===== src/rtl/seed_lookup_sched_pkg.sv =====
// Shared definitions for the seed lookup scheduler: base encodings, FSM states,
// and default read/seed geometry.
package seed_lookup_sched_pkg;

  localparam logic [1:0] BASE_A = 2'b00;
  localparam logic [1:0] BASE_C = 2'b10;
  localparam logic [1:0] BASE_G = 2'b01;
  localparam logic [1:0] BASE_T = 2'b11;

  localparam int unsigned DEF_READ_W    = 16;
  localparam int unsigned DEF_SEED_W    = 8;
  localparam int unsigned DEF_MAX_START = 80;

  typedef enum logic [1:0] {
    IDLE,
    REQ,
    EVAL,
    RESULT
  } state_t;

endpackage


===== src/rtl/seed_lookup_sched_rr_arbiter.sv =====
// Round-robin one-hot arbiter: first requester at or after the pointer wins;
// the pointer moves past the winner only when the grant is accepted.
module rr_arbiter #(
  parameter int unsigned NREQ = 4
) (
  input  logic                     clk,
  input  logic                     reset,
  input  logic [NREQ-1:0]          req,
  input  logic                     accept,
  output logic [NREQ-1:0]          grant,
  output logic [$clog2(NREQ)-1:0]  grant_id,
  output logic                     any
);

  localparam int unsigned ID_W = $clog2(NREQ);

  logic [ID_W-1:0] ptr;
  int unsigned     idx;

  always_comb begin
    grant    = '0;
    grant_id = '0;
    any      = 1'b0;
    idx      = 0;
    for (int unsigned i = 0; i < NREQ; i++) begin
      idx = (32'(ptr) + i) % NREQ;
      if (!any && req[idx]) begin
        any        = 1'b1;
        grant[idx] = 1'b1;
        grant_id   = ID_W'(idx);
      end
    end
  end

  always_ff @(posedge clk) begin
    if (reset) begin
      ptr <= '0;
    end else if (accept && any) begin
      ptr <= (grant_id == ID_W'(NREQ - 1)) ? '0 : grant_id + 1'b1;
    end
  end

endmodule


===== src/rtl/seed_lookup_sched.sv =====
// Sequences short reads from NREQ sources through the shared seed-index lookup
// engine, scanning overlapping seeds until the first in-range hit.
module seed_lookup_sched
  import seed_lookup_sched_pkg::*;
#(
  parameter int unsigned NREQ      = 4,
  parameter int unsigned READ_W    = DEF_READ_W,
  parameter int unsigned SEED_W    = DEF_SEED_W,
  parameter int unsigned MAX_START = DEF_MAX_START,
  parameter int unsigned TIMEOUT   = 64
) (
  input  logic                     clk,
  input  logic                     reset,
  input  logic                     index_ready,
  input  logic [NREQ-1:0]          rd_valid,
  input  logic [NREQ*READ_W-1:0]   rd_data,
  output logic [NREQ-1:0]          rd_ready,
  output logic                     lk_req,
  output logic [SEED_W-1:0]        lk_seed,
  output logic [1:0]               lk_bucket,
  input  logic                     lk_done,
  input  logic                     lk_hit,
  input  logic [7:0]               lk_pos,
  output logic                     res_valid,
  input  logic                     res_ready,
  output logic [$clog2(NREQ)-1:0]  res_id,
  output logic                     res_found,
  output logic [7:0]               res_index,
  output logic                     res_timeout,
  output logic                     busy
);

  localparam int unsigned ID_W     = $clog2(NREQ);
  localparam int unsigned OFF_W    = $clog2(READ_W) + 1;
  localparam int unsigned CNT_W    = $clog2(TIMEOUT) + 1;
  localparam int unsigned LAST_OFF = READ_W - SEED_W;

  state_t            state;
  logic [READ_W-1:0] read_q;
  logic [OFF_W-1:0]  offset;
  logic [CNT_W-1:0]  cnt;
  logic              hit_q;
  logic [7:0]        pos_q;
  logic              tmo_q;

  logic [NREQ-1:0]   grant;
  logic [ID_W-1:0]   grant_id;
  logic              any;
  logic              accept;
  logic [8:0]        cand;
  logic              legal;

  rr_arbiter #(
    .NREQ (NREQ)
  ) u_arb (
    .clk      (clk),
    .reset    (reset),
    .req      (rd_valid),
    .accept   (accept),
    .grant    (grant),
    .grant_id (grant_id),
    .any      (any)
  );

  assign accept   = (state == IDLE) && index_ready && any;
  assign rd_ready = accept ? grant : '0;

  assign lk_req      = (state == REQ);
  assign lk_seed     = SEED_W'(read_q >> offset);
  assign lk_bucket   = lk_seed[1:0];
  assign res_valid   = (state == RESULT);
  assign res_timeout = tmo_q;
  assign busy        = (state != IDLE);

  // Start index is evaluated at 9 bits so pos < offset cannot wrap into range.
  assign cand  = {1'b0, pos_q} - 9'(offset);
  assign legal = hit_q && ({1'b0, pos_q} >= 9'(offset)) && (cand <= 9'(MAX_START));

  always_ff @(posedge clk) begin
    if (reset) begin
      state     <= IDLE;
      read_q    <= '0;
      offset    <= '0;
      cnt       <= '0;
      hit_q     <= 1'b0;
      pos_q     <= '0;
      tmo_q     <= 1'b0;
      res_id    <= '0;
      res_found <= 1'b0;
      res_index <= '0;
    end else begin
      case (state)
        IDLE: begin
          if (accept) begin
            read_q <= rd_data[grant_id*READ_W +: READ_W];
            res_id <= grant_id;
            offset <= '0;
            cnt    <= '0;
            tmo_q  <= 1'b0;
            state  <= REQ;
          end
        end
        REQ: begin
          if (lk_done) begin
            hit_q <= lk_hit;
            pos_q <= lk_pos;
            state <= EVAL;
          end else if (cnt == CNT_W'(TIMEOUT - 1)) begin
            hit_q <= 1'b0;
            tmo_q <= 1'b1;
            state <= EVAL;
          end else begin
            cnt <= cnt + 1'b1;
          end
        end
        EVAL: begin
          if (legal) begin
            res_found <= 1'b1;
            res_index <= cand[7:0];
            state     <= RESULT;
          end else if (32'(offset) + 2 <= LAST_OFF) begin
            offset <= offset + OFF_W'(2);
            cnt    <= '0;
            state  <= REQ;
          end else begin
            res_found <= 1'b0;
            res_index <= '0;
            state     <= RESULT;
          end
        end
        RESULT: begin
          if (res_ready) state <= IDLE;
        end
        default: state <= IDLE;
      endcase
    end
  end

endmodule


===== config.mk =====
export PLATFORM = asap7
export DESIGN_NAME = seed_lookup_sched
export DESIGN_NICKNAME = d
export VERILOG_FILES = /design/src/rtl/seed_lookup_sched_pkg.sv /design/src/rtl/seed_lookup_sched_rr_arbiter.sv /design/src/rtl/seed_lookup_sched.sv
export SDC_FILE = /design/constraint.sdc
export NUM_CORES = 1
export LEC_CHECK = 0
export BUFFER_PORTS_ARGS = -buffer_cell BUFx2_ASAP7_75t_R
export CORE_MARGIN = 1
export CORE_UTILIZATION = 37
export CORNER = TC
export CTS_BUF_LIST = BUFx8_ASAP7_75t_R
export CTS_CLUSTER_SIZE = 12
export DETAILED_ROUTE_END_ITERATION = 16
export GPL_TIMING_DRIVEN = 0
export HOLD_SLACK_MARGIN = 8.0
export PLACE_DENSITY = 0.72
export SYNTH_ARGS = -nofsm -noshare
export SYNTH_HDL_FRONTEND = slang
export SYNTH_SLANG_ARGS = --single-unit

===== constraint.sdc =====
# times in ps, capacitances in fF
create_clock -name clk -period 767 [get_ports clk]
set_input_delay 153.4 -clock clk [delete_from_list [all_inputs] [get_ports clk]]
set_output_delay 153.4 -clock clk [all_outputs]
set_load 5 [all_outputs]

# Word level (Yosys, flattened, before mapping)
# Cells that the tools add are included.
# word_totals
regBits,53
in_bits,82
output_inout_bits,29
elab_cells,135
# op_classes
n_addsub,8
n_lt_le_gt_ge,11
eq_ne,14
shifts,2
muxes,57
n_bitwise,3
reduce_logical,29
# op_table
operator,count
64-bit by 7-bit indexed part select with 16-bit output,1
7-bit two-way mux,5
2-bit two-way mux,11
7-bit case mux with 3 select lines,1
4-bit two-way mux,5
1-bit two-way mux,19
8-bit two-way mux,2
16-bit by 5-bit >> shifter with 8-bit output,1
5-bit two-way mux,3
1-bit logical AND,12
"2-bit by 3-bit less-than comparator with 1-bit output, second input constant",4
"2-bit inequality test, second input constant",6
4-bit OR,3
5-bit case mux with 2 select lines,1
"9-bit by 7-bit <= comparator with 1-bit output, second input constant",1
8-bit by 5-bit subtractor with 9-bit output,1
1-bit binary-select mux with 2-bit select,4
1-bit demux with 2-bit select,4
"2-bit by 1-bit greater-or-equal comparator with 1-bit output, second input constant",4
8-bit by 5-bit greater-or-equal comparator with 1-bit output,1
2-bit case mux with 4 select lines,1
2-bit AND reduction,4
4-bit AND reduction,2
2-bit nonzero test,4
17 further kinds,24

# Depth between registers and ports, before layout
# depth
depth_word,15
mapped_depth,11
mapped_depth_nobuf,9

# Modules after synthesis
# From an unflattened synthesis, not the netlist that was laid out.
# hier_totals
cells_unflattened,534
hier_area_um2,61.236
# modules_own_cells
mod,instances,cells_per_inst,area_per_inst_um2,seq_area_each_um2
seed_lookup_sched,1,496,56.789,14.288
rr_arbiter,1,38,4.447,0.583

# Least setup slack after synthesis
# OpenSTA, ideal clock, no wires.
# synth_timing
path_kind,input port to output port
startpoint,in rd_valid[3]
endpoint,out rd_ready[0]
t_arrival_ps,377.1
required_ps,613.6
setup_slack_ps,236.5
stages,7
cell_sequence,BUFx2 -> OR4x1 -> AND2x2 -> AND3x1 -> BUFx2 -> BUFx2 -> AND3x1
# synth_via
elab_chain_cells,14
# synth_rtl
element,line,text
"start, declared",seed_lookup_sched.sv:15,"input logic [NREQ-1:0] rd_valid,"
1-bit binary-select mux with 2-bit select,seed_lookup_sched_rr_arbiter.sv:27,if (!any && req[idx]) begin
1-bit two-way mux (not written as such),seed_lookup_sched_rr_arbiter.sv:27,
1-bit two-way mux,seed_lookup_sched_rr_arbiter.sv:27,
1-bit logical NOT,seed_lookup_sched_rr_arbiter.sv:27,
1-bit logical AND,seed_lookup_sched_rr_arbiter.sv:27,
1-bit two-way mux,seed_lookup_sched_rr_arbiter.sv:27,
1-bit logical NOT,seed_lookup_sched_rr_arbiter.sv:27,
1-bit logical AND,seed_lookup_sched_rr_arbiter.sv:27,
1-bit two-way mux,seed_lookup_sched_rr_arbiter.sv:27,
1-bit logical NOT,seed_lookup_sched_rr_arbiter.sv:27,
1-bit logical AND,seed_lookup_sched_rr_arbiter.sv:27,
1-bit two-way mux,seed_lookup_sched_rr_arbiter.sv:27,
1-bit logical AND,seed_lookup_sched.sv:65,assign accept = (state == IDLE) && index_ready && any;
4-bit two-way mux *,seed_lookup_sched.sv:66,assign rd_ready = accept ? grant : '0;
"end, declared",seed_lookup_sched.sv:17,"output logic [NREQ-1:0] rd_ready,"
# Mark *: on every way between the ends. The rest lies on a longest branch, timed or not. The select of a mux whose other input is x is not followed.

# Final worst setup path
# layout_timing
startpoint,in rd_valid[3]
endpoint,out rd_ready[1]
# Same word-level chain as after synthesis.

==> metrics.md <==
| Metric | Value |
|---|---|
| Net count, final | 688 |
| Worst-Margin Slew | 60.4 ps |
| DIE HEIGHT | 14.3 um |
| Post-placement setup slack | 200 ps |
| Synth cell types | 40 |
| Grt ovf | 0 |
| Clk pin slew, worst setup/hold paths | 18 ps |
| Endpoints failing setup | 0 |
| Drt wl/cell | 1.93 um |
| Critical path buffer and inverter count | 4 |
| Period minus WS final | 567 ps |
| Setup ws final | 200 ps |
| Synthesized area | 56.1 um2 |
| Pin count of the biggest net entering global routing | 16 |
| Clock Latency Late Sink | 50 ps |
| CTS buffer count | 5 |
| Post-Route WL | 1.35 mm |
| Delay-heaviest family, CP | buffers and inverters |
| WL M3 | 626 um |
| Slowest stage delay, CP | 47 ps |
| Yosys reg bits | 51 |
| Post-CTS sizing | 0 |
| CTS max path bufs | 2 |
| Synth top area share | 0.265 |
| VDD IR max | 0.000985 V |
| Min-delay src | cnt[6] |
| H-tree levels | 2 |
| Routed wl M4 | 118 um |
| Die W | 14.3 um |
| Post-CTS Hold Buffers | 0 |
| WP data required | 614 ps |
| Crit-path cells | BUFx2, OR4x1, AND2x2, AND3x1, BUFx2, BUFx2, AND3x1, BUFx2 |
| Worst endpoint data arrival time | 413 ps |
| Ys async rst share | 0 |
| DR vias | 4833 |
| Layout area overhead | 20.3% |
| Iteration-0 DRC Markers | 154 |
| CP max stage cell | OR4x1 |
| Fmax | 1760 MHz |
| Syn Inst Count | 492 |
| Port Buffers | 106 |
| Slew margin rel. | 0.811 |
| Static Leak | 62.0 nW |
| Post-synthesis sequential area ratio | 0.265 |
| Max-Cap Viols | 0 |
| Yosys warns | 1 |
| Row cnt | 45 |
| Final number of hold-violating endpoints | 0 |
| Final weighted congestion in routability-driven placement | 0.561 |
| CTS Sinks | 51 |
| Drt first pass iters | 4 |
| Status | completed |
| Worst setup EP type | output port |
| Die ar. | 205 um2 |
| DRC errors left | 0 |
| Cell taking the most area after synthesis | DFFHQNx1 |
| Worst Setup SP | rd_valid[3] |
| Global-route wire length before repair | 2.10 mm |
| Post-place instance area | 66.5 um2 |
| Ys flop type | DFFHQNx1 |
| Largest cells by area after synthesis | DFFHQNx1, OA211x2, OA21x2, AO21x1, NAND2x1 |
| TNS Setup | 0 ps |
| RR Startpoint | offset[1] |
| Initial Utilization | 0.377 |
| Most repeated library cell on the critical path | BUFx2 |
| Skew final | 3.38 ps |
| CTS tree | done |
| Syn nets | 575 |
| Power Density | 3540 mW/mm2 |
| Final period util | 0.739 |
| Via-to-Cell Ratio | 6.94 |
| Syn avg cell area | 0.114 um2 |
| Final Cell Area | 67.6 um2 |
| CP Max Fanout | 10 |
| Most frequent cells in the layout | BUFx2, INVx1, DFFHQNx1 |
| All-layer global routing usage | 0.0777 |
| Hold WC Path Type | reg -> reg |
| Post-DP HPWL | 1.11 mm |
| Postcts setup bufs | 0 |
| Vias in the first global route | 4598 |
| Core area | 149 um2 |
| Overall power | 0.239 mW |
| Most common cell after layout, fill and taps aside | BUFx2 |
| I/O Pins | 111 |
| Antenna viol nets, final | 0 |
| M2 wire length | 515 um |
| RSZ-0062 raised after global routing | no |
| Share of post-route cells with drive strength above 1 | 0.483 |
| Critical path class | in -> out |
| Critical Path Start Type | input port |
| Clock Root Buffer | BUFx8 |
| Antenna cells | 0 |
| Max Slew Vio Count | 0 |
state kept, by name, summed over array words and instances (netlist names):
register and count:
u_arb.ptr 2, read_q 16, state 2, pos_q 8
res_found 1, res_index 7, res_id 2, cnt 7
res_timeout 1, offset 4, hit_q 1
layer usage:
metal | up-vias | track usage | part of all wire
M2 | 2527 | 0.168 | 0.38
M7 | - | 0 | 0
M5 | 0 | 0.0343 | 0.064
M1 | 1934 | - | -
M6 | 0 | 0 | 0
M3 | 299 | 0.154 | 0.47
M4 | 73 | 0.0224 | 0.088
worst register-to-register path: cells and delay by family (launching register included):
family | cells | stage delay, ps
buf+inv | 3 | 69
compound gates | 6 | 201
flops | 1 | 66
simple gates | 1 | 29
synth_stat cells, types with 2 or more instances:
cell,instances
OR3x1,13
AOI211x1,2
AO21x1,33
AO32x1,9
AND4x1,5
OA211x2,43
NAND2x1,32
OR2x2,7
OA222x2,4
NOR2x1,31
INVx1,60
OAI21x1,13
MAJx2,2
AO221x1,4
BUFx6f,3
AOI21x1,10
BUFx3,2
AND3x1,20
OA21x2,39
AND2x2,31
OR4x1,4
NAND3x1,2
BUFx2,36
AO22x1,15
XNOR2x2,4
XOR2x2,4
DFFHQNx1,51
path summary, 6_finish.rpt:
path	to	slack, ps	depth (start not counted)
worst max-delay path	rd_ready[1]	200	8
worst min-delay path	cnt[6]	62	2
worst max register to register	res_index[3]	401	10
worst min register to register	cnt[6]	62	2
through the flow:
step	cells	utilization	hold slack, ps
final	696	0.454	61.7
after global routing	696	0.454	63.0
after CTS	696	0.454	60.7
after detailed placement	688	0.447	60.3
after global placement	688	0.447	59.9
after floorplan	492	-	57.8
power breakdown:
part	total [mW]	switching [mW]	leakage, nW	internal [mW]
logic	0.0972	0.0483	49.3	0.0488
clock network	0.0502	0.0266	1.37	0.0236
registers	0.0919	0.00478	11.3	0.0871
total	0.239	0.0798	62.0	0.159
area by class of cell:
| class | instances | area (um2) |
|---|---|---|
| Fill cell | 767 | 81.4 |
| Multi-Input combinational cell | 336 | 35.2 |
| Sequential cell | 51 | 14.9 |
| Timing Repair Buffer | 106 | 7.73 |
| Buffer | 41 | 3.24 |
| Inverter | 62 | 2.80 |
| Tap cell | 90 | 2.62 |
| Clock buffer | 5 | 0.875 |
| Clock inverter | 3 | 0.190 |
| Tie cell | 2 | 0.0875 |
kinds of logic after synthesis:
family	after synthesis	share of synthesized area
AOI/OAI and AO/OA	177	0.357
and+or+nand+nor	147	0.235
buffers and inverters	103	0.108
xor gates and xnor gates	9	0.0260
DFF	51	0.265
adders and majority gates	3	0.00831
other	2	0.00156
No activity file was read; power rests on OpenSTA's default activity.
